This run uses the ASAP7 PDK with modified .lib files. The gates' delay, capacitance and power values were changed, so the results differ from those of the original ASAP7. The other PDK files (.lef, .gds, wire RC) are unchanged.

--- config.mk ---
export PLATFORM = asap7
export DESIGN_NAME = uart_apb_csr_flat
export DESIGN_NICKNAME = d
export VERILOG_FILES = /design/src/rtl/uart_apb_csr_pkg.sv /design/src/rtl/uart_apb_csr_if.sv /design/src/rtl/uart_apb_csr_fifo.sv /design/src/rtl/uart_apb_csr.sv /design/src/flat_wrapper.sv
export SDC_FILE = /design/constraint.sdc
export NUM_CORES = 1
export LEC_CHECK = 0
export BUFFER_PORTS_ARGS = -buffer_cell BUFx2_ASAP7_75t_R
export CORE_UTILIZATION = 55
export CORNER = TC
export DETAILED_ROUTE_END_ITERATION = 12
export PLACE_DENSITY = 0.79
export SYNTH_ARGS = -nofsm -noshare
export SYNTH_HDL_FRONTEND = slang
export SYNTH_SLANG_ARGS = --single-unit
export TC_NLDM_LIB_FILES = /design/modified/asap7sc7p5t_AO_RVT_TT_nldm_211120.lib /design/modified/asap7sc7p5t_INVBUF_RVT_TT_nldm_220122.lib /design/modified/asap7sc7p5t_OA_RVT_TT_nldm_211120.lib /design/modified/asap7sc7p5t_SIMPLE_RVT_TT_nldm_211120.lib /design/modified/asap7sc7p5t_SEQ_RVT_TT_nldm_220123.lib
--- constraint.sdc ---
# times in ps, capacitances in fF
create_clock -name clk_i -period 590 [get_ports clk_i]
set_input_delay 177 -clock clk_i [delete_from_list [all_inputs] [get_ports clk_i]]
set_output_delay 177 -clock clk_i [all_outputs]
set_load 1 [all_outputs]
--- src/rtl/uart_apb_csr_pkg.sv ---
// Shared register map, bit indices and status layout for the UART APB CSR block.
package uart_apb_csr_pkg;

    localparam logic [2:0] OFF_CTRL   = 3'd0;
    localparam logic [2:0] OFF_BAUD   = 3'd1;
    localparam logic [2:0] OFF_STAT   = 3'd2;
    localparam logic [2:0] OFF_TXDATA = 3'd3;
    localparam logic [2:0] OFF_RXDATA = 3'd4;
    localparam logic [2:0] OFF_LEVEL  = 3'd5;
    localparam logic [2:0] OFF_IRQ_EN = 3'd6;

    localparam int CTRL_TX_EN  = 0;
    localparam int CTRL_RX_EN  = 1;
    localparam int CTRL_TX_CLR = 2;
    localparam int CTRL_RX_CLR = 3;

    localparam int STAT_STICKY_LSB = 4;

    typedef struct packed {
        logic tx_ovf;
        logic stop_err;
        logic par_err;
        logic rx_ovr;
        logic rx_empty;
        logic rx_full;
        logic tx_empty;
        logic tx_full;
    } stat_t;

endpackage

--- src/rtl/uart_apb_csr_if.sv ---
// APB slave bus bundle for uart_apb_csr; master drives request, slave drives response.
interface uart_apb_csr_if;
    logic        psel;
    logic        penable;
    logic        pwrite;
    logic [31:0] paddr;
    logic [31:0] pwdata;
    logic [31:0] prdata;
    logic        pready;
    logic        pslverr;

    modport master (output psel, penable, pwrite, paddr, pwdata,
                    input  prdata, pready, pslverr);
    modport slave  (input  psel, penable, pwrite, paddr, pwdata,
                    output prdata, pready, pslverr);
endinterface

--- src/rtl/uart_apb_csr_fifo.sv ---
// First-word-fall-through synchronous FIFO; clear has priority over push/pop,
// and a push while full is rejected even if a pop happens in the same cycle.
module uart_sync_fifo #(
    parameter int WIDTH = 9,
    parameter int DEPTH = 16
) (
    input  logic                     clk_i,
    input  logic                     rst_n_i,
    input  logic                     clr_i,
    input  logic                     push_i,
    input  logic [WIDTH-1:0]         data_i,
    input  logic                     pop_i,
    output logic [WIDTH-1:0]         data_o,
    output logic                     full_o,
    output logic                     empty_o,
    output logic [$clog2(DEPTH):0]   count_o
);
    localparam int AW = $clog2(DEPTH);

    logic [WIDTH-1:0] mem_q [DEPTH];
    logic [AW-1:0]    wr_ptr_q, wr_ptr_d;
    logic [AW-1:0]    rd_ptr_q, rd_ptr_d;
    logic [AW:0]      count_q, count_d;
    logic             do_push, do_pop;

    assign full_o  = (count_q == (AW+1)'(DEPTH));
    assign empty_o = (count_q == '0);
    assign do_push = push_i & ~full_o;
    assign do_pop  = pop_i & ~empty_o;
    assign data_o  = mem_q[rd_ptr_q];
    assign count_o = count_q;

    always_comb begin
        wr_ptr_d = wr_ptr_q;
        rd_ptr_d = rd_ptr_q;
        count_d  = count_q;
        if (do_push) wr_ptr_d = wr_ptr_q + 1'b1;
        if (do_pop)  rd_ptr_d = rd_ptr_q + 1'b1;
        case ({do_push, do_pop})
            2'b10:   count_d = count_q + 1'b1;
            2'b01:   count_d = count_q - 1'b1;
            default: count_d = count_q;
        endcase
        if (clr_i) begin
            wr_ptr_d = '0;
            rd_ptr_d = '0;
            count_d  = '0;
        end
    end

    always_ff @(posedge clk_i) begin
        if (!rst_n_i) begin
            wr_ptr_q <= '0;
            rd_ptr_q <= '0;
            count_q  <= '0;
        end else begin
            wr_ptr_q <= wr_ptr_d;
            rd_ptr_q <= rd_ptr_d;
            count_q  <= count_d;
        end
    end

    always_ff @(posedge clk_i) begin
        if (do_push) mem_q[wr_ptr_q] <= data_i;
    end

endmodule

--- src/rtl/uart_apb_csr.sv ---
// APB control/status and TX/RX buffering between the CPU bus and the UART datapath.
// Optional interrupt output and IRQ_EN register enabled by defining UART_APB_CSR_IRQ_EN.
module uart_apb_csr
    import uart_apb_csr_pkg::*;
#(
    parameter int          DATA_WIDTH = 8,
    parameter int          FIFO_DEPTH = 16,
    parameter logic [16:0] BAUD_RESET = 17'd868
) (
    input  logic                  clk_i,
    input  logic                  rst_n_i,
    uart_apb_csr_if.slave         apb,
    output logic [16:0]           baud_o,
    output logic [DATA_WIDTH-1:0] mst_axis_tdata_o,
    output logic                  mst_axis_tvalid_o,
    output logic                  mst_axis_tlast_o,
    input  logic                  mst_axis_tready_i,
    input  logic [DATA_WIDTH-1:0] slv_axis_tdata_i,
    input  logic                  slv_axis_tvalid_i,
    input  logic                  slv_axis_tlast_i,
    output logic                  slv_axis_tready_o,
    input  logic                  parity_err_i,
    input  logic                  stop_err_i
`ifdef UART_APB_CSR_IRQ_EN
    ,
    output logic                  irq_o
`endif
);
    localparam int EW = DATA_WIDTH + 1;
    localparam int CW = $clog2(FIFO_DEPTH) + 1;

    logic [2:0]  offset;
    logic        setup, access, wr, rd_acc, mapped;
    logic        tx_en_q, tx_en_d, rx_en_q, rx_en_d;
    logic [16:0] baud_q, baud_d;
    logic [3:0]  sticky_q, sticky_d, sticky_set, sticky_w1c;
    logic [31:0] prdata_q, prdata_d, rdata;
    logic        tx_clr, rx_clr, tx_push, tx_pop, rx_push, rx_pop;
    logic        tx_full, tx_empty, rx_full, rx_empty;
    logic [EW-1:0] tx_head, rx_head;
    logic [CW-1:0] tx_count, rx_count;
    stat_t       stat;
    logic        unused_ok;

    assign offset = apb.paddr[4:2];
    assign setup  = apb.psel & ~apb.penable;
    assign access = apb.psel & apb.penable;
    assign wr     = access & apb.pwrite;
    assign rd_acc = access & ~apb.pwrite;

`ifdef UART_APB_CSR_IRQ_EN
    assign mapped = (offset <= OFF_IRQ_EN);
`else
    assign mapped = (offset <= OFF_LEVEL);
`endif

    assign apb.prdata  = prdata_q;
    assign apb.pready  = 1'b1;
    assign apb.pslverr = access & ~mapped;
    assign unused_ok   = ^{apb.paddr[31:5], apb.paddr[1:0], apb.pwdata[31:17]};

    // Clears act in the write cycle itself so the FIFO is empty on the next edge.
    assign tx_clr  = wr & (offset == OFF_CTRL) & apb.pwdata[CTRL_TX_CLR];
    assign rx_clr  = wr & (offset == OFF_CTRL) & apb.pwdata[CTRL_RX_CLR];
    assign tx_push = wr & (offset == OFF_TXDATA) & ~tx_full;
    assign tx_pop  = mst_axis_tvalid_o & mst_axis_tready_i;
    assign rx_push = rx_en_q & slv_axis_tvalid_i & ~rx_full;
    // Pop only if the setup-phase snapshot actually carried a beat.
    assign rx_pop  = rd_acc & (offset == OFF_RXDATA) & prdata_q[31] & ~rx_empty;

    assign mst_axis_tvalid_o = tx_en_q & ~tx_empty;
    assign mst_axis_tdata_o  = tx_head[DATA_WIDTH-1:0];
    assign mst_axis_tlast_o  = tx_head[DATA_WIDTH];
    assign slv_axis_tready_o = ~rx_en_q | ~rx_full;
    assign baud_o            = baud_q;

    uart_sync_fifo #(.WIDTH(EW), .DEPTH(FIFO_DEPTH)) u_tx_fifo (
        .clk_i   (clk_i),
        .rst_n_i (rst_n_i),
        .clr_i   (tx_clr),
        .push_i  (tx_push),
        .data_i  (apb.pwdata[DATA_WIDTH:0]),
        .pop_i   (tx_pop),
        .data_o  (tx_head),
        .full_o  (tx_full),
        .empty_o (tx_empty),
        .count_o (tx_count)
    );

    uart_sync_fifo #(.WIDTH(EW), .DEPTH(FIFO_DEPTH)) u_rx_fifo (
        .clk_i   (clk_i),
        .rst_n_i (rst_n_i),
        .clr_i   (rx_clr),
        .push_i  (rx_push),
        .data_i  ({slv_axis_tlast_i, slv_axis_tdata_i}),
        .pop_i   (rx_pop),
        .data_o  (rx_head),
        .full_o  (rx_full),
        .empty_o (rx_empty),
        .count_o (rx_count)
    );

    assign sticky_set = {wr & (offset == OFF_TXDATA) & tx_full,
                         stop_err_i,
                         parity_err_i,
                         rx_en_q & rx_full & slv_axis_tvalid_i};
    assign sticky_w1c = (wr && offset == OFF_STAT) ? apb.pwdata[STAT_STICKY_LSB +: 4] : 4'b0;

    assign stat = '{tx_ovf:   sticky_q[3],
                    stop_err: sticky_q[2],
                    par_err:  sticky_q[1],
                    rx_ovr:   sticky_q[0],
                    rx_empty: rx_empty,
                    rx_full:  rx_full,
                    tx_empty: tx_empty,
                    tx_full:  tx_full};

`ifdef UART_APB_CSR_IRQ_EN
    logic [2:0] irq_en_q, irq_en_d;
    logic       irq_q, irq_d;

    assign irq_en_d = (wr && offset == OFF_IRQ_EN) ? apb.pwdata[2:0] : irq_en_q;
    assign irq_d    = |(irq_en_q & {|sticky_q, tx_empty, ~rx_empty});
    assign irq_o    = irq_q;

    always_ff @(posedge clk_i) begin
        if (!rst_n_i) begin
            irq_en_q <= '0;
            irq_q    <= 1'b0;
        end else begin
            irq_en_q <= irq_en_d;
            irq_q    <= irq_d;
        end
    end
`endif

    always_comb begin
        rdata = '0;
        case (offset)
            OFF_CTRL:   rdata = {30'b0, rx_en_q, tx_en_q};
            OFF_BAUD:   rdata = {15'b0, baud_q};
            OFF_STAT:   rdata = {24'b0, stat};
            OFF_RXDATA: if (!rx_empty) begin
                rdata[EW-1:0] = rx_head;
                rdata[31]     = 1'b1;
            end
            OFF_LEVEL:  rdata = {16'(rx_count), 16'(tx_count)};
`ifdef UART_APB_CSR_IRQ_EN
            OFF_IRQ_EN: rdata = {29'b0, irq_en_q};
`endif
            default:    rdata = '0;
        endcase
    end

    always_comb begin
        tx_en_d  = tx_en_q;
        rx_en_d  = rx_en_q;
        baud_d   = baud_q;
        prdata_d = setup ? rdata : prdata_q;
        sticky_d = (sticky_q & ~sticky_w1c) | sticky_set;
        if (wr && offset == OFF_CTRL) begin
            tx_en_d = apb.pwdata[CTRL_TX_EN];
            rx_en_d = apb.pwdata[CTRL_RX_EN];
        end
        if (wr && offset == OFF_BAUD) baud_d = apb.pwdata[16:0];
    end

    always_ff @(posedge clk_i) begin
        if (!rst_n_i) begin
            tx_en_q  <= 1'b1;
            rx_en_q  <= 1'b1;
            baud_q   <= BAUD_RESET;
            sticky_q <= '0;
            prdata_q <= '0;
        end else begin
            tx_en_q  <= tx_en_d;
            rx_en_q  <= rx_en_d;
            baud_q   <= baud_d;
            sticky_q <= sticky_d;
            prdata_q <= prdata_d;
        end
    end

endmodule

--- src/flat_wrapper.sv ---
// flat-port wrapper written by rule: the top's interface ports become plain ports
module uart_apb_csr_flat import uart_apb_csr_pkg::*;
#(
    parameter int          DATA_WIDTH = 8,
    parameter int          FIFO_DEPTH = 16,
    parameter logic [16:0] BAUD_RESET = 17'd868
)
  (clk_i, rst_n_i, baud_o, mst_axis_tdata_o, mst_axis_tvalid_o, mst_axis_tlast_o, mst_axis_tready_i, slv_axis_tdata_i, slv_axis_tvalid_i, slv_axis_tlast_i, slv_axis_tready_o, parity_err_i, stop_err_i, apb_psel, apb_penable, apb_pwrite, apb_paddr, apb_pwdata, apb_prdata, apb_pready, apb_pslverr);
  uart_apb_csr_if apb_i ();
  input  logic clk_i;
  input  logic rst_n_i;
  output logic [16:0] baud_o;
  output logic [DATA_WIDTH-1:0] mst_axis_tdata_o;
  output logic mst_axis_tvalid_o;
  output logic mst_axis_tlast_o;
  input  logic mst_axis_tready_i;
  input  logic [DATA_WIDTH-1:0] slv_axis_tdata_i;
  input  logic slv_axis_tvalid_i;
  input  logic slv_axis_tlast_i;
  output logic slv_axis_tready_o;
  input  logic parity_err_i;
  input  logic stop_err_i;
  input wire logic [$bits(apb_i.psel)-1:0] apb_psel;
  input wire logic [$bits(apb_i.penable)-1:0] apb_penable;
  input wire logic [$bits(apb_i.pwrite)-1:0] apb_pwrite;
  input wire logic [$bits(apb_i.paddr)-1:0] apb_paddr;
  input wire logic [$bits(apb_i.pwdata)-1:0] apb_pwdata;
  output wire logic [$bits(apb_i.prdata)-1:0] apb_prdata;
  output wire logic [$bits(apb_i.pready)-1:0] apb_pready;
  output wire logic [$bits(apb_i.pslverr)-1:0] apb_pslverr;
  assign apb_i.psel = apb_psel;
  assign apb_i.penable = apb_penable;
  assign apb_i.pwrite = apb_pwrite;
  assign apb_i.paddr = apb_paddr;
  assign apb_i.pwdata = apb_pwdata;
  assign apb_prdata = apb_i.prdata;
  assign apb_pready = apb_i.pready;
  assign apb_pslverr = apb_i.pslverr;
  uart_apb_csr #(.DATA_WIDTH(DATA_WIDTH), .FIFO_DEPTH(FIFO_DEPTH), .BAUD_RESET(BAUD_RESET)) u_core (.clk_i(clk_i), .rst_n_i(rst_n_i), .apb(apb_i), .baud_o(baud_o), .mst_axis_tdata_o(mst_axis_tdata_o), .mst_axis_tvalid_o(mst_axis_tvalid_o), .mst_axis_tlast_o(mst_axis_tlast_o), .mst_axis_tready_i(mst_axis_tready_i), .slv_axis_tdata_i(slv_axis_tdata_i), .slv_axis_tvalid_i(slv_axis_tvalid_i), .slv_axis_tlast_i(slv_axis_tlast_i), .slv_axis_tready_o(slv_axis_tready_o), .parity_err_i(parity_err_i), .stop_err_i(stop_err_i));
endmodule
--- asap7_excerpts/config.mk ---
# From asap7/config.mk (excerpt)
# A value set with ?= is a default, which the design's own settings replace.
export DONT_USE_CELLS          = *x1p*_ASAP7* *xp*_ASAP7*
export DONT_USE_CELLS          += SDF* ICG*
export IO_PLACER_H             ?= M4
export IO_PLACER_V             ?= M5
export PLACE_DENSITY ?= 0.60
export MIN_ROUTING_LAYER       ?= M2
export MIN_CLK_ROUTING_LAYER   ?= M4
export MAX_ROUTING_LAYER       ?= M7
--- asap7_excerpts/tech.lef ---
# From asap7/lef/asap7_tech_1x_201209.lef (excerpt)
LAYER M2
  TYPE ROUTING ;
  DIRECTION HORIZONTAL ;
  WIDTH 0.018 ;
  PITCH 0.045 0.036 ;
END M2
LAYER M3
  TYPE ROUTING ;
  DIRECTION VERTICAL ;
  PITCH 0.036 ;
  WIDTH 0.018 ;
END M3
LAYER M4
  TYPE ROUTING ;
  DIRECTION HORIZONTAL ;
  PITCH 0.048 ;
  WIDTH 0.024 ;
END M4
LAYER M5
  TYPE ROUTING ;
  DIRECTION VERTICAL ;
  PITCH 0.048 ;
  WIDTH 0.024 ;
END M5
LAYER M6
  TYPE ROUTING ;
  DIRECTION HORIZONTAL ;
  PITCH 0.064 ;
  WIDTH 0.032 ;
END M6
LAYER M7
  TYPE ROUTING ;
  DIRECTION VERTICAL ;
  PITCH 0.064 ;
  WIDTH 0.032 ;
  TYPE ROUTING ;
  DIRECTION VERTICAL ;
END M7
# From asap7/lef/asap7sc7p5t_28_R_1x_220121a.lef (excerpt)
SITE asap7sc7p5t
  CLASS CORE ;
  SIZE 0.054 BY 0.270 ;
END asap7sc7p5t
--- asap7_excerpts/setRC.tcl ---
# From asap7/setRC.tcl (excerpt)
# Resistance in kohm and capacitance in fF, per um of wire. Final timing uses extracted values instead.
set_layer_rc -layer M2 -resistance 4.62311E-02 -capacitance 1.84542E-01
set_layer_rc -layer M3 -resistance 3.63251E-02 -capacitance 1.53955E-01
set_layer_rc -layer M4 -resistance 2.03083E-02 -capacitance 1.89434E-01
set_layer_rc -layer M5 -resistance 1.93005E-02 -capacitance 1.71593E-01
set_layer_rc -layer M6 -resistance 1.18619E-02 -capacitance 1.76146E-01
set_layer_rc -layer M7 -resistance 1.25311E-02 -capacitance 1.47030E-01
set_wire_rc -signal -resistance 3.23151E-02 -capacitance 1.73323E-01
set_wire_rc -clock -resistance 5.13971E-02 -capacitance 1.44549E-01
--- asap7_excerpts/modified/cells.lib ---
/* Modified .lib (not the original ASAP7 values) */
/* An excerpt, not the whole library; the values are the modified ones that the flow read. It holds,
   for a selection of cell families, the type with the most instances after synthesis (run 1). It
   also covers part of the worst setup path after synthesis (run 1). Delay tables are given for some
   arcs of that path, cut to the rows and columns near its slews and loads. Of an arc's conditions,
   only those that set its delay on the path are kept. The other tables are samples, cut to their
   first index points. Units and nominal conditions, the same in each file, are given once.
   Everything else is left out. */
/* /design/modified/asap7sc7p5t_AO_RVT_TT_nldm_211120.lib (modified) */
library (asap7sc7p5t_AO_RVT_TT_nldm_211120) {
  delay_model : table_lookup;
  capacitive_load_unit (1,ff);
  leakage_power_unit : "1pW";
  time_unit : "1ps";
  voltage_unit : "1V";
  input_threshold_pct_fall : 50;
  input_threshold_pct_rise : 50;
  nom_voltage : 0.7;
  output_threshold_pct_fall : 50;
  output_threshold_pct_rise : 50;
  slew_lower_threshold_pct_fall : 10;
  slew_lower_threshold_pct_rise : 10;
  slew_upper_threshold_pct_fall : 90;
  slew_upper_threshold_pct_rise : 90;
  lu_table_template (delay_template_7x7_x1) {
    variable_1 : input_net_transition;
    variable_2 : total_output_net_capacitance;
  }
  cell (AO211x2_ASAP7_75t_R) {
    area : 0.23328;
    pin (Y) {
      direction : output;
      function : "(A1 * A2) + (B) + (C)";
      max_capacitance : 92.16;
      timing () {
        related_pin : "A2";
        timing_sense : positive_unate;
        timing_type : combinational;
        cell_fall (delay_template_7x7_x1) {
          index_1 ("20, 40");
          index_2 ("1.44, 2.88, 5.76");
          values ( \
            "21.3952, 24.0948, 28.5657", \
            "24.1738, 26.9168, 31.3657" \
          );
        }
      }
    }
    pin (A1) {
      direction : input;
      capacitance : 1.20319;
    }
    pin (A2) {
      direction : input;
      capacitance : 1.13368;
    }
    pin (B) {
      direction : input;
      capacitance : 1.09078;
    }
    pin (C) {
      direction : input;
      capacitance : 1.14363;
    }
  }
  cell (AO21x1_ASAP7_75t_R) {
    area : 0.08748;
    leakage_power () {
      value : 296.053;
    }
    pin (Y) {
      direction : output;
      function : "(A1 * A2) + (B)";
      max_capacitance : 46.08;
    }
    pin (A1) {
      direction : input;
      capacitance : 0.739513;
    }
    pin (A2) {
      direction : input;
      capacitance : 0.758127;
    }
    pin (B) {
      direction : input;
      capacitance : 0.75908;
    }
  }
}
/* /design/modified/asap7sc7p5t_INVBUF_RVT_TT_nldm_220122.lib (modified) */
library (asap7sc7p5t_INVBUF_RVT_TT_nldm_211120) {
  lu_table_template (delay_template_7x7_x1) {
    variable_1 : input_net_transition;
    variable_2 : total_output_net_capacitance;
  }
  cell (BUFx2_ASAP7_75t_R) {
    area : 0.0729;
    leakage_power () {
      value : 336.972;
    }
    pin (Y) {
      direction : output;
      function : "A";
      max_capacitance : 92.16;
    }
    pin (A) {
      direction : input;
      capacitance : 0.507565;
    }
  }
  cell (BUFx3_ASAP7_75t_R) {
    area : 0.08748;
    pin (Y) {
      direction : output;
      function : "A";
      max_capacitance : 92.16;
      timing () {
        related_pin : "A";
        timing_sense : positive_unate;
        timing_type : combinational;
        cell_rise (delay_template_7x7_x1) {
          index_1 ("5, 10");
          index_2 ("5.76, 11.52");
          values ( \
            "21.9643, 29.8402", \
            "23.7218, 31.6066" \
          );
        }
      }
    }
    pin (A) {
      direction : input;
      capacitance : 0.59811;
    }
  }
  cell (INVx1_ASAP7_75t_R) {
    area : 0.04374;
    leakage_power () {
      value : 72.1339;
    }
    pin (Y) {
      direction : output;
      function : "!A";
      max_capacitance : 46.08;
      timing () {
        related_pin : "A";
        timing_sense : negative_unate;
        timing_type : combinational;
        cell_fall (delay_template_7x7_x1) {
          index_1 ("20, 40, 80");
          index_2 ("2.88, 5.76");
          values ( \
            "19.1378, 28.8049", \
            "25.5665, 36.451", \
            "34.5245, 49.0282" \
          );
        }
      }
    }
    pin (A) {
      direction : input;
      capacitance : 0.830704;
    }
  }
}
/* /design/modified/asap7sc7p5t_OA_RVT_TT_nldm_211120.lib (modified) */
library (asap7sc7p5t_OA_RVT_TT_nldm_211120) {
  lu_table_template (delay_template_7x7_x1) {
    variable_1 : input_net_transition;
    variable_2 : total_output_net_capacitance;
  }
  power_lut_template (power_template_7x7_x1) {
    variable_1 : input_transition_time;
    variable_2 : total_output_net_capacitance;
  }
  cell (OA21x2_ASAP7_75t_R) {
    area : 0.10206;
    leakage_power () {
      value : 469.45;
    }
    pin (Y) {
      direction : output;
      function : "(A1 * B) + (A2 * B)";
      max_capacitance : 92.16;
      internal_power () {
        related_pin : "B";
        when : "(!A1 * A2)";
        rise_power (power_template_7x7_x1) {
          index_1 ("5, 10, 20");
          index_2 ("1.44, 2.88, 5.76");
          values ( \
            "0.187079, 0.196119, 0.205292", \
            "0.183091, 0.191859, 0.201265", \
            "0.178583, 0.182643, 0.192859" \
          );
        }
      }
    }
    pin (A1) {
      direction : input;
      capacitance : 0.748823;
    }
    pin (A2) {
      direction : input;
      capacitance : 0.789603;
    }
    pin (B) {
      direction : input;
      capacitance : 0.773083;
    }
  }
  cell (OAI21x1_ASAP7_75t_R) {
    area : 0.11664;
    pin (Y) {
      direction : output;
      function : "(!A1 * !A2) + (!B)";
      max_capacitance : 46.08;
      timing () {
        related_pin : "B";
        timing_sense : negative_unate;
        timing_type : combinational;
        when : "(!A1 * A2)";
        cell_fall (delay_template_7x7_x1) {
          index_1 ("5, 10, 20");
          index_2 ("1.44, 2.88");
          values ( \
            "10.4988, 14.7175", \
            "12.0013, 16.2628", \
            "15.1564, 19.5667" \
          );
        }
      }
    }
    pin (A1) {
      direction : input;
      capacitance : 1.50174;
    }
    pin (A2) {
      direction : input;
      capacitance : 1.28587;
    }
    pin (B) {
      direction : input;
      capacitance : 1.68843;
    }
  }
}
/* /design/modified/asap7sc7p5t_SIMPLE_RVT_TT_nldm_211120.lib (modified) */
library (asap7sc7p5t_SIMPLE_RVT_TT_nldm_211120) {
  lu_table_template (delay_template_7x7_x1) {
    variable_1 : input_net_transition;
    variable_2 : total_output_net_capacitance;
  }
  power_lut_template (power_template_7x7_x1) {
    variable_1 : input_transition_time;
    variable_2 : total_output_net_capacitance;
  }
  cell (AND3x1_ASAP7_75t_R) {
    area : 0.08748;
    leakage_power () {
      value : 176.33;
    }
    pin (Y) {
      direction : output;
      function : "(A * B * C)";
      max_capacitance : 46.08;
      timing () {
        related_pin : "A";
        timing_sense : positive_unate;
        timing_type : combinational;
        cell_rise (delay_template_7x7_x1) {
          index_1 ("5, 10, 20");
          index_2 ("0.72, 1.44");
          values ( \
            "17.0845, 20.0348", \
            "18.0952, 21.0824", \
            "20.3308, 23.2321" \
          );
        }
      }
    }
    pin (A) {
      direction : input;
      capacitance : 0.642833;
    }
    pin (B) {
      direction : input;
      capacitance : 0.602786;
    }
    pin (C) {
      direction : input;
      capacitance : 0.601996;
    }
  }
  cell (FAx1_ASAP7_75t_R) {
    area : 0.20412;
    leakage_power () {
      value : 379.818;
    }
    pin (CON) {
      direction : output;
      function : "(!A * !B) + (!A * !CI) + (!B * !CI)";
      max_capacitance : 46.08;
      timing () {
        related_pin : "CI";
        timing_sense : negative_unate;
        timing_type : combinational;
        when : "(!A * B)";
        cell_rise (delay_template_7x7_x1) {
          index_1 ("10, 20, 40, 80");
          index_2 ("0.72, 1.44");
          values ( \
            "25.0904, 32.347", \
            "28.8629, 36.2285", \
            "36.8534, 44.4799", \
            "48.0511, 58.3251" \
          );
        }
      }
    }
    pin (SN) {
      direction : output;
      function : "(A * B * !CI) + (A * !B * CI) + (!A * B * CI) + (!A * !B * !CI)";
      max_capacitance : 46.08;
    }
    pin (A) {
      direction : input;
      capacitance : 2.5212;
    }
    pin (B) {
      direction : input;
      capacitance : 2.75546;
    }
    pin (CI) {
      direction : input;
      capacitance : 2.06235;
    }
  }
  cell (NAND2x1_ASAP7_75t_R) {
    area : 0.08748;
    leakage_power () {
      value : 153.276;
    }
    pin (Y) {
      direction : output;
      function : "(!A) + (!B)";
      max_capacitance : 46.08;
      timing () {
        related_pin : "B";
        timing_sense : negative_unate;
        timing_type : combinational;
        cell_fall (delay_template_7x7_x1) {
          index_1 ("40, 80, 160");
          index_2 ("0.72, 1.44");
          values ( \
            "16.1296, 21.124", \
            "19.9764, 26.7349", \
            "24.0877, 33.2758" \
          );
        }
      }
      internal_power () {
        related_pin : "B";
        rise_power (power_template_7x7_x1) {
          index_1 ("5, 10, 20");
          index_2 ("0.72, 1.44, 2.88");
          values ( \
            "0.143482, 0.14919, 0.153813", \
            "0.137838, 0.142309, 0.147482", \
            "0.132254, 0.135656, 0.14081" \
          );
        }
      }
    }
    pin (A) {
      direction : input;
      capacitance : 1.15851;
    }
    pin (B) {
      direction : input;
      capacitance : 1.15869;
    }
  }
  cell (NOR2x1_ASAP7_75t_R) {
    area : 0.08748;
    leakage_power () {
      value : 159.202;
    }
    pin (Y) {
      direction : output;
      function : "(!A * !B)";
      max_capacitance : 46.08;
    }
    pin (A) {
      direction : input;
      capacitance : 1.08147;
    }
    pin (B) {
      direction : input;
      capacitance : 1.09855;
    }
  }
  cell (NOR3x1_ASAP7_75t_R) {
    area : 0.16038;
    pin (Y) {
      direction : output;
      function : "(!A * !B * !C)";
      max_capacitance : 46.08;
      timing () {
        related_pin : "C";
        timing_sense : negative_unate;
        timing_type : combinational;
        cell_rise (delay_template_7x7_x1) {
          index_1 ("20, 40");
          index_2 ("1.44, 2.88, 5.76");
          values ( \
            "13.1657, 17.1951, 25.1738", \
            "15.5748, 19.985, 28.1414" \
          );
        }
      }
    }
    pin (A) {
      direction : input;
      capacitance : 1.42111;
    }
    pin (B) {
      direction : input;
      capacitance : 1.38047;
    }
    pin (C) {
      direction : input;
      capacitance : 1.33402;
    }
  }
  cell (OR3x1_ASAP7_75t_R) {
    area : 0.08748;
    leakage_power () {
      value : 222.27;
    }
    pin (Y) {
      direction : output;
      function : "(A) + (B) + (C)";
      max_capacitance : 46.08;
    }
    pin (A) {
      direction : input;
      capacitance : 0.774877;
    }
    pin (B) {
      direction : input;
      capacitance : 0.724511;
    }
    pin (C) {
      direction : input;
      capacitance : 0.724886;
    }
  }
  cell (OR4x2_ASAP7_75t_R) {
    area : 0.11664;
    pin (Y) {
      direction : output;
      function : "(A) + (B) + (C) + (D)";
      max_capacitance : 92.16;
      timing () {
        related_pin : "A";
        timing_sense : positive_unate;
        timing_type : combinational;
        cell_fall (delay_template_7x7_x1) {
          index_1 ("10, 20, 40, 80");
          index_2 ("2.88, 5.76");
          values ( \
            "54.0297, 62.6746", \
            "56.5959, 65.2655", \
            "63.1222, 71.756", \
            "75.7615, 84.4139" \
          );
        }
      }
    }
    pin (A) {
      direction : input;
      capacitance : 0.77847;
    }
    pin (B) {
      direction : input;
      capacitance : 0.722566;
    }
    pin (C) {
      direction : input;
      capacitance : 0.718304;
    }
    pin (D) {
      direction : input;
      capacitance : 0.741117;
    }
  }
  cell (TIEHIx1_ASAP7_75t_R) {
    area : 0.04374;
    leakage_power () {
      value : 1.84135;
    }
    pin (H) {
      direction : output;
      function : "1";
    }
  }
  cell (XNOR2x2_ASAP7_75t_R) {
    area : 0.16038;
    leakage_power () {
      value : 324.056;
    }
    pin (Y) {
      direction : output;
      function : "(A * B) + (!A * !B)";
      max_capacitance : 92.16;
      timing () {
        related_pin : "A";
        timing_sense : positive_unate;
        timing_type : combinational;
        when : "B";
        cell_rise (delay_template_7x7_x1) {
          index_1 ("5, 10, 20");
          index_2 ("1.44, 2.88");
          values ( \
            "23.4613, 27.4207", \
            "24.6983, 28.6572", \
            "27.1069, 31.0527" \
          );
        }
      }
    }
    pin (A) {
      direction : input;
      capacitance : 1.02129;
    }
    pin (B) {
      direction : input;
      capacitance : 0.987365;
    }
  }
}
/* /design/modified/asap7sc7p5t_SEQ_RVT_TT_nldm_220123.lib (modified) */
library (asap7sc7p5t_SEQ_RVT_TT_nldm_220123) {
  lu_table_template (delay_template_7x7) {
    variable_1 : input_net_transition;
    variable_2 : total_output_net_capacitance;
  }
  power_lut_template (passive_power_template_7x1) {
    variable_1 : input_transition_time;
  }
  cell (DFFHQNx1_ASAP7_75t_R) {
    area : 0.2916;
    leakage_power () {
      value : 356.092;
    }
    pin (QN) {
      direction : output;
      function : "IQN";
      max_capacitance : 46.08;
      timing () {
        related_pin : "CLK";
        timing_sense : non_unate;
        timing_type : rising_edge;
        cell_rise (delay_template_7x7) {
          index_1 ("5, 10");
          index_2 ("0.72, 1.44");
          values ( \
            "31.4134, 34.6782", \
            "32.5696, 35.8381" \
          );
        }
      }
    }
    pin (CLK) {
      direction : input;
      capacitance : 0.579178;
      internal_power () {
        when : "(!D * !QN)";
        fall_power (passive_power_template_7x1) {
          index_1 ("5, 10, 20");
          values ( \
            "0.45907, 0.456324, 0.451605" \
          );
        }
      }
    }
    pin (D) {
      direction : input;
      capacitance : 0.681763;
    }
    ff (IQN,IQNN) {
      clocked_on : "CLK";
      next_state : "!D";
    }
  }
}
Results with the modified .lib:
# Cells and area after synthesis (run 1), for the excerpt's cell types
[synth_cells_by_type] lib_cell="NAND2x1" count=384 total_area_um2=33.592
[synth_cells_by_type] lib_cell="DFFHQNx1" count=367 total_area_um2=107.017
[synth_cells_by_type] lib_cell="OA21x2" count=254 total_area_um2=25.923
[synth_cells_by_type] lib_cell="INVx1" count=212 total_area_um2=9.273
[synth_cells_by_type] lib_cell="BUFx2" count=173 total_area_um2=12.612
[synth_cells_by_type] lib_cell="AO21x1" count=128 total_area_um2=11.197
[synth_cells_by_type] lib_cell="NOR2x1" count=65 total_area_um2=5.686
[synth_cells_by_type] lib_cell="OR3x1" count=59 total_area_um2=5.161
[synth_cells_by_type] lib_cell="OAI21x1" count=43 total_area_um2=5.016
[synth_cells_by_type] lib_cell="AND3x1" count=33 total_area_um2=2.887
[synth_cells_by_type] lib_cell="BUFx3" count=24 total_area_um2=2.100
[synth_cells_by_type] lib_cell="XNOR2x2" count=5 total_area_um2=0.802
[synth_cells_by_type] lib_cell="FAx1" count=4 total_area_um2=0.816
[synth_cells_by_type] lib_cell="NOR3x1" count=4 total_area_um2=0.642
[synth_cells_by_type] lib_cell="AO211x2" count=2 total_area_um2=0.467
[synth_cells_by_type] lib_cell="OR4x2" count=1 total_area_um2=0.117
[synth_cells_by_type] lib_cell="TIEHIx1" count=1 total_area_um2=0.044
[synth_cells_by_type] lib_cell="other types (21)" count=291 total_area_um2=33.782
[synth_cells_by_type] lib_cell="all cells" count=2050 total_area_um2=257.133

# Cell delays on the worst setup path before layout (run 1)
# OpenSTA, ideal clock, no wires.
[synth_launch] kind="in2reg" input_arrival_ps=177.0
[synth_arcs] lib_cell="BUFx3" arc="A to Y" edge_in_out="rise to rise" input_slew_ps=0.0 fanout=9 load_fF=7.17 cell_delay_ps=22.1 t_out_ps=199.1
[synth_arcs] lib_cell="INVx1" arc="A to Y" edge_in_out="rise to fall" input_slew_ps=25.0 fanout=4 load_fF=2.92 cell_delay_ps=20.9 t_out_ps=220.0
[synth_arcs] lib_cell="OR4x2" arc="A to Y" edge_in_out="fall to fall" input_slew_ps=25.4 fanout=6 load_fF=4.55 cell_delay_ps=63.4 t_out_ps=283.4
[synth_arcs] lib_cell="BUFx4f" arc="A to Y" edge_in_out="fall to fall" input_slew_ps=33.2 fanout=10 load_fF=9.54 cell_delay_ps=33.6 t_out_ps=317.0
[synth_arcs] lib_cell="OAI21x1" arc="A1 to Y" edge_in_out="fall to rise" input_slew_ps=21.0 fanout=5 load_fF=4.07 cell_delay_ps=29.0 t_out_ps=346.0
[synth_arcs] lib_cell="INVx1" arc="A to Y" edge_in_out="rise to fall" input_slew_ps=45.4 fanout=2 load_fF=4.12 cell_delay_ps=31.7 t_out_ps=377.7
[synth_arcs] lib_cell="FAx1" arc="CI to CON" edge_in_out="fall to rise" input_slew_ps=37.9 fanout=2 load_fF=1.43 cell_delay_ps=43.5 t_out_ps=421.2
[synth_arcs] lib_cell="INVx1" arc="A to Y" edge_in_out="rise to fall" input_slew_ps=61.6 fanout=2 load_fF=3.02 cell_delay_ps=31.0 t_out_ps=452.2
[synth_arcs] lib_cell="FAx1" arc="A to CON" edge_in_out="fall to rise" input_slew_ps=35.1 fanout=2 load_fF=1.94 cell_delay_ps=47.2 t_out_ps=499.4
[synth_arcs] lib_cell="NAND2x1" arc="B to Y" edge_in_out="rise to fall" input_slew_ps=71.1 fanout=1 load_fF=1.33 cell_delay_ps=24.5 t_out_ps=523.9
[synth_arcs] lib_cell="NOR3x1" arc="C to Y" edge_in_out="fall to rise" input_slew_ps=30.2 fanout=1 load_fF=1.69 cell_delay_ps=15.1 t_out_ps=539.0
[synth_arcs] lib_cell="OAI21x1" arc="B to Y" edge_in_out="rise to fall" input_slew_ps=18.5 fanout=2 load_fF=2.29 cell_delay_ps=17.3 t_out_ps=556.3
[synth_arcs] lib_cell="AO211x2" arc="A2 to Y" edge_in_out="fall to fall" input_slew_ps=24.7 fanout=1 load_fF=1.69 cell_delay_ps=22.5 t_out_ps=578.8
[synth_arcs] lib_cell="OAI21x1" arc="B to Y" edge_in_out="fall to rise" input_slew_ps=9.2 fanout=1 load_fF=0.68 cell_delay_ps=7.3 t_out_ps=586.1
[synth_path_end] arrival_ps=586.1 required_time_ps=575.8 slack_ps=-10.4

Results with the modified .lib:
==> impl_metrics.yaml, run 1 <==
clocking:
  cts_buffers: 23
  ctsHoldBuffers: 0
  clk_latency_ps: 96
  clk_pin_slew_ps: 18
  clockBufferDepth: 3
  cts_resized: 0
  cts_root_buf: "BUFx8"
  cts_max_level: 1
  cts_sinks: 367
  cts_tree: "built"
  cts_setup_buffers: 0
synth:
  avgSynthCellArea_um2: 0.125
  synth_area_um2: 257
  ys_ff_latch: 367
  yosysWarningCount: 1
  seq_area_frac_synth_pct: 41.6
  ys_async_sr_fraction_pct: 0
  synth_flop_cell: "DFFHQNx1"
  synth_cells: 2050
  ys_types: 38
setup_path:
  critPathArrivalTime_ps: 402
  path_class: "register to output pin"
  r2r_setup_slack_ps: 171
  r2r_cells: 5
  startpoint_type: "register"
  critPathMaxFanout: 28
  crit_end: "mst_axis_tdata_o[2]"
  rr_endpoint: "u_core.apb.prdata[8]"
  crit_required_ps: 413
  cp-end-kind: "output pin"
timing:
  finalSetupViolCount: 0
  fmax_mhz: 1730
  period_needed_ps: 579
  maxSlewViolCount: 0
  hold_viol: 0
  post-route-period-util_pct: 98.1
  maxSlewHeadroom_pct: 14.2
  clock_skew_ps: 11.2
  fin_setup_tns_ps: 0
  tightestPinTransition_ps: 275
  rsz0062_at_grt: "no"
layout:
  area_delta_synth_final_pct: 3.62
  fillers: 2267
  post_route_cells_drive_above_1_share_pct: 31.9
  layout.nets: 2097
  antenna_cells: 0
floorplanning:
  dieArea_um2: 558
  num_io_pins: 144
  die_w_um: 23.6
  start_util_pct: 56.0
  core_area_um2: 460
  die_h_um: 23.6
  row_count: 79
routing:
  vias: 17100
  antenna_left: 0
  drtIter0Drc: 469
  wl_per_cell_um: 2.24
  drc: 0
  routed_wl_um: 4890
  first_pass_iters: 4
  wl_m3_um: 2400
  m2_length_um: 1890
  wl_m4_um: 489
  vias_per_cell: 7.82
job:
  maxCapViolations: 0
placement:
  dpl.hpwl_um: 3200
  io_buffers: 88
  gp_congestion: 0.568
global_routing:
  grt_max_degree: 95
  grt_pass1_wl_um: 7730
  gr-usage-all-layers_pct: 10.3
  grt_pass1_vias: 15200
  overflow: 0
outcome:
  status: "finished clean"
pwr:
  leakage_nw: 529
  peakVddDrop_mv: 5.88
  power_density_mw_per_mm2: 6320
  p_total_mw: 1.68
worst_hold_path:
  hold_path.class: "register to register"
  hold_depth: 1
## routing by layer
metal | global-route usage, % | part of all wire (%)
M2 | 25.4 | 39
M3 | 21.4 | 49
M4 | 1.82 | 10
M5 | 1.66 | 2.2
M6 | 0 | 0
M7 | 0 | 0
## area by class of cell
type / instances / area [um2] / share of cell area (%)
well taps: 158 / 4.61 / 1.73
clock buffers: 31 / 8.46 / 3.17
repair buffers: 131 / 10.4 / 3.91
flip-flops and latches: 367 / 107 / 40.2
inverters: 212 / 9.29 / 3.49
multi-input cells: 1265 / 125 / 46.9
tie cells: 11 / 0.481 / 0.181
clock inverters: 10 / 1.06 / 0.399
## worst min-delay path by stage
stage	startpoint	end	slack, ps
after global routing	u_core.u_rx_fifo.mem_q[8][3]	u_core.u_rx_fifo.mem_q[8][3]	42
after global placement	u_core.u_rx_fifo.mem_q[8][0]	u_core.u_rx_fifo.mem_q[8][0]	41
after floorplan	u_core.u_rx_fifo.mem_q[12][0]	u_core.u_rx_fifo.mem_q[12][0]	40
after CTS	u_core.u_rx_fifo.mem_q[8][6]	u_core.u_rx_fifo.mem_q[8][6]	41
final	u_core.u_rx_fifo.mem_q[12][5]	u_core.u_rx_fifo.mem_q[12][5]	41
after detailed placement	u_core.u_rx_fifo.mem_q[8][6]	u_core.u_rx_fifo.mem_q[8][6]	41
## cells by family (layout without fill, tap and decap cells)
| logic type | after synthesis | in the layout | synth area share [%] |
|---|---|---|---|
| flip-flops | 367 | 367 | 41.6 |
| adder cells (fa/ha/maj) | 4 | 4 | 0.318 |
| XOR/XNOR | 7 | 7 | 0.437 |
| other | 2 | 11 | 0.0340 |
| AND/OR/NAND/NOR | 635 | 635 | 22.3 |
| buffers and inverters | 416 | 384 | 9.71 |
| AO/OA/AOI/OAI | 619 | 619 | 25.6 |
## critical path, stage by stage, from the launching register on
cell	delay [ps]
DFFHQNx1	38
INVx1	80
OA211x2	86
OR3x1	42
AND3x1	17
AO21x1	17
BUFx2	19
## per-stage QoR
step	area (um2)	hold WS, ps	setup WS, ps	cells	util, %
6_report	266	41.0	11.1	2185	58.0
5_1_grt	266	42.0	1.34	2185	58.0
4_1_cts	266	41.2	14.5	2185	58.0
3_5_place_dp	257	41.2	21.9	2144	55.9
3_3_place_gp	257	40.8	23.9	2144	55.9
2_1_floorplan	258	40.1	2.68	2059	-
## flip-flops by register name, summed over array words and instances (netlist names), named ones only
register	count
u_core.u_rx_fifo.mem_q	144
u_core.u_tx_fifo.mem_q	144
u_core.apb.prdata	22
u_core.baud_o	17
u_core.u_rx_fifo.count_o	5
u_core.u_tx_fifo.count_o	5
u_core.sticky_q	4
u_core.u_rx_fifo.rd_ptr_q	4
u_core.u_rx_fifo.wr_ptr_q	4
u_core.u_tx_fifo.rd_ptr_q	4
u_core.u_tx_fifo.wr_ptr_q	4
u_core.rx_en_q	1
u_core.tx_en_q	1
## cells in the mapped netlist (all sizes together) (2+ instances only)
cell / count / area (um2)
AND2: 16 / 1.40
AND3: 33 / 2.89
AND4: 10 / 1.02
AND5: 9 / 1.05
AO21: 128 / 11.2
AO211: 2 / 0.467
AO221: 8 / 1.17
AO222: 2 / 0.350
AOI21: 12 / 1.40
BUF: 204 / 15.7
DFFHQN: 367 / 107
FA: 4 / 0.816
INV: 212 / 9.27
NAND2: 384 / 33.6
NAND3: 2 / 0.452
NOR2: 66 / 5.83
NOR3: 4 / 0.642
OA21: 254 / 25.9
OA211: 152 / 17.7
OA33: 14 / 2.04
OAI21: 43 / 5.02
OAI22: 2 / 0.292
OR2: 21 / 1.84
OR3: 59 / 5.16
OR4: 19 / 1.95
OR5: 12 / 1.40
XNOR2: 5 / 0.802
XOR2: 2 / 0.321
## report_power, final
| group | switching [mW] | internal, mW |
|---|---|---|
| sequential | 0.0695 | 0.668 |
| combinational | 0.217 | 0.202 |
| clock | 0.304 | 0.222 |
| total | 0.591 | 1.09 |
## placed cells by master, fill, tap and decap left out, drive strengths merged, types with 8 or more instances in the layout
| master | Yosys | layout |
|---|---|---|
| AND3 | 33 | 33 |
| OA33 | 14 | 14 |
| AND2 | 16 | 16 |
| AND5 | 9 | 9 |
| OR3 | 59 | 59 |
| AND4 | 10 | 10 |
| OA211 | 152 | 152 |
| OR4 | 19 | 19 |
| OR2 | 21 | 21 |
| AO21 | 128 | 128 |
| BUF | 204 | 162 |
| AOI21 | 12 | 12 |
| NAND2 | 384 | 384 |
| OR5 | 12 | 12 |
| INV | 212 | 221 |
| DFFHQN | 367 | 367 |
| OA21 | 254 | 254 |
| NOR2 | 66 | 66 |
| OAI21 | 43 | 43 |
| TIELO | 1 | 10 |
| AO221 | 8 | 8 |
Power figures use the tool's default switching activity.
==> inputs of run 2 (changes only) <==
--- a/config.mk
+++ b/config.mk
@@ -6,10 +6,10 @@
 export NUM_CORES = 1
 export LEC_CHECK = 0
 export BUFFER_PORTS_ARGS = -buffer_cell BUFx2_ASAP7_75t_R
-export CORE_UTILIZATION = 55
+export CORE_UTILIZATION = 60
 export CORNER = TC
 export DETAILED_ROUTE_END_ITERATION = 12
-export PLACE_DENSITY = 0.79
+export PLACE_DENSITY = 0.81
 export SYNTH_ARGS = -nofsm -noshare
 export SYNTH_HDL_FRONTEND = slang
 export SYNTH_SLANG_ARGS = --single-unit
==> constraint.sdc (replaced) <==
# times in ps, capacitances in fF
create_clock -name clk_i -period 650 [get_ports clk_i]
set_input_delay 195 -clock clk_i [delete_from_list [all_inputs] [get_ports clk_i]]
set_output_delay 195 -clock clk_i [all_outputs]
set_load 1 [all_outputs]
Results with the modified .lib:
==> impl_metrics.yaml, run 2 (synthesized netlist as in run 1, its figures left out) <==
floorplanning:
  start_util_pct: 60.7
  core_area_um2: 423
  die_h_um: 22.7
  die_w_um: 22.7
  dieArea_um2: 515
  row_count: 76
  num_io_pins: 144
setup_path:
  worstReg2RegStart: "u_core.u_tx_fifo.count_o[4]"
  path_class: "register to output pin"
  cp-end-kind: "output pin"
  critPathMaxFanout: 31
  rr_endpoint: "u_core.u_tx_fifo.count_o[3]"
  startpoint_type: "register"
  critPathArrivalTime_ps: 426
  crit_required_ps: 455
  r2r_setup_slack_ps: 206
  r2r_cells: 13
timing:
  rsz0062_at_grt: "no"
  finalSetupViolCount: 0
  maxSlewHeadroom_pct: 15.7
  tightestPinTransition_ps: 270
  clock_skew_ps: 10.1
  fin_hold_ws_ps: 41.2
  maxSlewViolCount: 0
  post-route-period-util_pct: 95.5
  setup_ws_ps: 29.1
  fin_setup_tns_ps: 0
  hold_viol: 0
  period_needed_ps: 621
  fmax_mhz: 1610
placement:
  io_buffers: 88
  post-place-ws_ps: 24.8
  gp_congestion: 0.555
  dpl.hpwl_um: 3200
  dp.cells: 2134
routing:
  vias: 17400
  antenna_left: 0
  wl_per_cell_um: 2.24
  routed_wl_um: 4970
  drtIter0Drc: 321
  drc: 0
  vias_per_cell: 7.82
  first_pass_iters: 4
clocking:
  cts_resized: 0
  cts_max_level: 2
  cts_buffers: 49
  clk_pin_slew_ps: 16
  cts_root_buf: "BUFx4"
  clk_latency_ps: 106
  ctsHoldBuffers: 0
  cts_sinks: 367
  clockBufferDepth: 3
  cts_tree: "built"
  cts_setup_buffers: 0
layout:
  multiInputGateArea_um2: 125
  fillers: 2093
  layout_commonest_cell: "NAND2x1"
  post_route_cells_drive_above_1_share_pct: 33.2
  regArea_um2: 107
  final_cells: 2220
  antenna_cells: 0
  area_delta_synth_final_pct: 4.71
  final_cell_mix: "384 x NAND2x1, 365 x DFFHQNx1, 254 x OA21x2"
  layout.nets: 2119
pwr:
  power_density_mw_per_mm2: 5900
  internal_power_mw: 1.05
  leakage_nw: 536
  seqPwrFrac_pct: 42.2
  p_clk_share_pct: 33.8
  switching_share_pct: 33.6
  peakVddDrop_mv: 2.24
  switching_power_mw: 0.534
  p_comb_share_pct: 24.0
outcome:
  status: "finished clean"
global_routing:
  grtUsagem2_pct: 28.0
  top_usage_layer: "M2"
  gr-usage-m3_pct: 23.1
  grt_pass1_wl_um: 7760
  grt_pass1_vias: 15500
  gr-usage-all-layers_pct: 11.5
  grt_max_degree: 79
  overflow: 0
  grt_util_m4_pct: 2.89
job:
  maxCapViolations: 0
worst_hold_path:
  hold_path.class: "register to register"
  hold_end: "u_core.u_rx_fifo.mem_q[12][7]"
  hold_depth: 1
  min_from: "u_core.u_rx_fifo.mem_q[12][7]"
==> run 2: how the worst max path moves through the flow <==
stage	startpoint	end	slack (ps)	cells after the start
finish	register	mst_axis_tdata_o[6]	29	7
global route	register	mst_axis_tdata_o[6]	12	7
CTS	register	mst_axis_tdata_o[6]	33	7
detailed placement	apb_penable	u_core.u_tx_fifo.count_o[3]	25	13
global placement	apb_penable	u_core.u_tx_fifo.count_o[3]	35	13
floorplan	apb_paddr[2]	u_core.u_tx_fifo.count_o[3]	32	14
==> run 2: metrics by stage <==
stage,utilization (%),cell area (um2),power [mW]
after global routing,63.6,269,1.63
after global placement,60.5,256,1.06
after CTS,63.6,269,1.59
final,63.6,269,1.59
after floorplan,-,258,1.02
after detailed placement,60.5,256,1.06
==> run 2: worst max-delay path, stage by stage, from the launching register on <==
cell      delay, ps
DFFHQNx3         73
BUFx3            71
NAND2x1          21
OA211x2          45
OA21x2           27
AO21x1           22
AO21x1           19
BUFx2            21
==> run 2: power groups by stage <==
stage	logic, mW	registers (mW)	clock network, mW
after CTS	0.380	0.670	0.541
after floorplan	0.350	0.670	0
final	0.382	0.670	0.537
after global placement	0.374	0.686	0
after detailed placement	0.378	0.686	0
after global routing	0.397	0.673	0.564
==> run 2: final cells by class <==
cell class                      instances  share of cell area, %
Sequential cell                       367                   39.8
Timing Repair Buffer                  127                   3.69
Clock inverter                          4                  0.103
Clock buffer                           82                   4.72
Tap cell                              152                   1.65
Inverter                              212                   3.44
Multi-Input combinational cell       1265                   46.4
Tie cell                               11                  0.179
==> run 2: metal layers <==
metal  share of wire, %  routed length, um  vias to the layer above
M1                    -                  -                     6771
M2                   39               1920                     9466
M3                   48               2390                     1009
M4                   11                550                      112
M5                  2.1                106                        0
M6                    0                  0                        0
M7                    0                  0                        -
==> inputs of run 3 (changes only) <==
--- a/config.mk
+++ b/config.mk
@@ -6,10 +6,12 @@
 export NUM_CORES = 1
 export LEC_CHECK = 0
 export BUFFER_PORTS_ARGS = -buffer_cell BUFx2_ASAP7_75t_R
+export CAP_MARGIN = 25
 export CORE_UTILIZATION = 60
 export CORNER = TC
 export DETAILED_ROUTE_END_ITERATION = 12
-export PLACE_DENSITY = 0.81
+export PLACE_DENSITY = 0.78
+export SLEW_MARGIN = 15
 export SYNTH_ARGS = -nofsm -noshare
 export SYNTH_HDL_FRONTEND = slang
 export SYNTH_SLANG_ARGS = --single-unit
Results with the modified .lib:
==> impl_metrics.yaml, run 3 (synthesized netlist as in run 1, its figures left out) <==
timing:
  clock_skew_ps: 9.44
  hold_viol: 0
  fmax_mhz: 1630
  fin_hold_ws_ps: 41.1
  post-route-period-util_pct: 94.2
  rsz0062_at_grt: "no"
  fin_setup_tns_ps: 0
  maxSlewViolCount: 0
  setup_ws_ps: 37.9
  tightestPinTransition_ps: 227
  finalSetupViolCount: 0
  period_needed_ps: 612
  maxSlewHeadroom_pct: 29.0
floorplanning:
  num_io_pins: 144
  die_h_um: 22.7
  start_util_pct: 60.7
  row_count: 76
  core_area_um2: 423
  dieArea_um2: 515
  die_w_um: 22.7
setup_path:
  slowest_stage: "DFFHQNx3"
  path_class: "register to output pin"
  r2r_cells: 12
  path_delay_family: "buffers and inverters"
  startpoint_type: "register"
  cp-end-kind: "output pin"
  critPathMaxFanout: 30
  path_depth: 7
  rr_endpoint: "u_core.u_tx_fifo.count_o[3]"
  crit_required_ps: 455
  path_buf_inv: 2
  worstReg2RegStart: "u_core.u_tx_fifo.count_o[4]"
  critPathArrivalTime_ps: 417
  crit_end: "mst_axis_tdata_o[1]"
  cpPeakStageDelay_ps: 73
  r2r_setup_slack_ps: 160
  path_cells: "BUFx3 -> NAND2x1 -> OA211x2 -> OR3x1 -> AND3x1 -> AO21x1 -> BUFx2"
pwr:
  switching_share_pct: 33.6
  power_density_mw_per_mm2: 5840
  p_total_mw: 1.57
  internal_power_mw: 1.04
  p_clk_share_pct: 33.0
  p_comb_share_pct: 24.3
  seqPwrFrac_pct: 42.7
  peakVddDrop_mv: 2.25
  leakage_nw: 535
  switching_power_mw: 0.527
layout:
  multiInputGateArea_um2: 125
  post_route_cells_drive_above_1_share_pct: 33.2
  antenna_cells: 0
  final_cells: 2221
  fillers: 2145
  final_cell_mix: "384 x NAND2x1, 365 x DFFHQNx1, 254 x OA21x2"
  layout_commonest_cell: "NAND2x1"
  regArea_um2: 107
  area_delta_synth_final_pct: 4.57
  layout.nets: 2121
clocking:
  ctsHoldBuffers: 0
  cts_setup_buffers: 0
  cts_max_level: 2
  clk_pin_slew_ps: 15
  clockBufferDepth: 3
  cts_sinks: 367
  cts_resized: 0
  cts_root_buf: "BUFx4"
  cts_buffers: 50
  clk_latency_ps: 105
  cts_tree: "built"
routing:
  vias_per_cell: 7.79
  drtIter0Drc: 390
  vias: 17300
  wl_per_cell_um: 2.23
  drc: 0
  antenna_left: 0
  first_pass_iters: 4
  routed_wl_um: 4960
global_routing:
  gr-usage-all-layers_pct: 11.5
  overflow: 0
  grt_pass1_wl_um: 7730
  grt_max_degree: 69
  grt_pass1_vias: 15400
worst_hold_path:
  hold_path.class: "register to register"
  min_from: "u_core.u_rx_fifo.mem_q[8][6]"
placement:
  io_buffers: 88
  gp_congestion: 0.548
  dpl.hpwl_um: 3240
  post-place-ws_ps: 18.5
  dp.cells: 2133
outcome:
  status: "finished clean"
job:
  maxCapViolations: 0
## run 3: final cells by class
cell class,instances,area share [%]
multi-input combinational,1265,46.5
sequential,367,39.8
clock buffer,85,4.59
timing repair buffer,128,3.77
inverter,212,3.45
tap,152,1.65
tie,11,0.179
clock inverter,1,0.0271
## run 3: power groups by stage
stage	sequential [mW]	combinational (mW)	clock, mW
floorplan	0.670	0.350	0
global placement	0.685	0.375	0
detailed placement	0.686	0.378	0
CTS	0.670	0.380	0.522
global route	0.673	0.397	0.546
finish	0.670	0.381	0.518
## run 3: per-stage QoR
stage / utilization (%) / area (um2)
3_5_place_dp: 60.5 / 256
2_1_floorplan: - / 258
4_1_cts: 63.5 / 269
3_3_place_gp: 60.5 / 256
6_report: 63.5 / 269
5_1_grt: 63.5 / 269
## run 3: worst min path at each step
stage	to	slack, ps	cells after the start
floorplan	u_core.u_rx_fifo.mem_q[12][0]	40	1
global placement	u_core.u_rx_fifo.mem_q[12][1]	41	1
detailed placement	u_core.u_rx_fifo.mem_q[12][3]	41	1
CTS	u_core.u_rx_fifo.mem_q[12][3]	41	1
global route	u_core.u_rx_fifo.mem_q[12][1]	41	1
finish	u_core.u_rx_fifo.mem_q[8][6]	41	1
## run 3: per-layer routing
metal / routed length (um) / vias to the layer above / share of wire [%] / GRT usage [%]
M1: - / 6775 / - / -
M2: 1960 / 9447 / 40 / 28.1
M3: 2380 / 972 / 48 / 23.2
M4: 512 / 116 / 10 / 2.23
M5: 103 / 0 / 2.1 / 2.40
M6: 0 / 0 / 0 / 0
M7: 0 / - / 0 / 0
## run 3: worst reg2reg max path: cells and delay by family, from the launching register on
kind	cells	stage delay [ps]
buf+inv	3	96
flops	1	45
fa+ha+maj	2	86
simple gates	4	172
compound gates	3	80
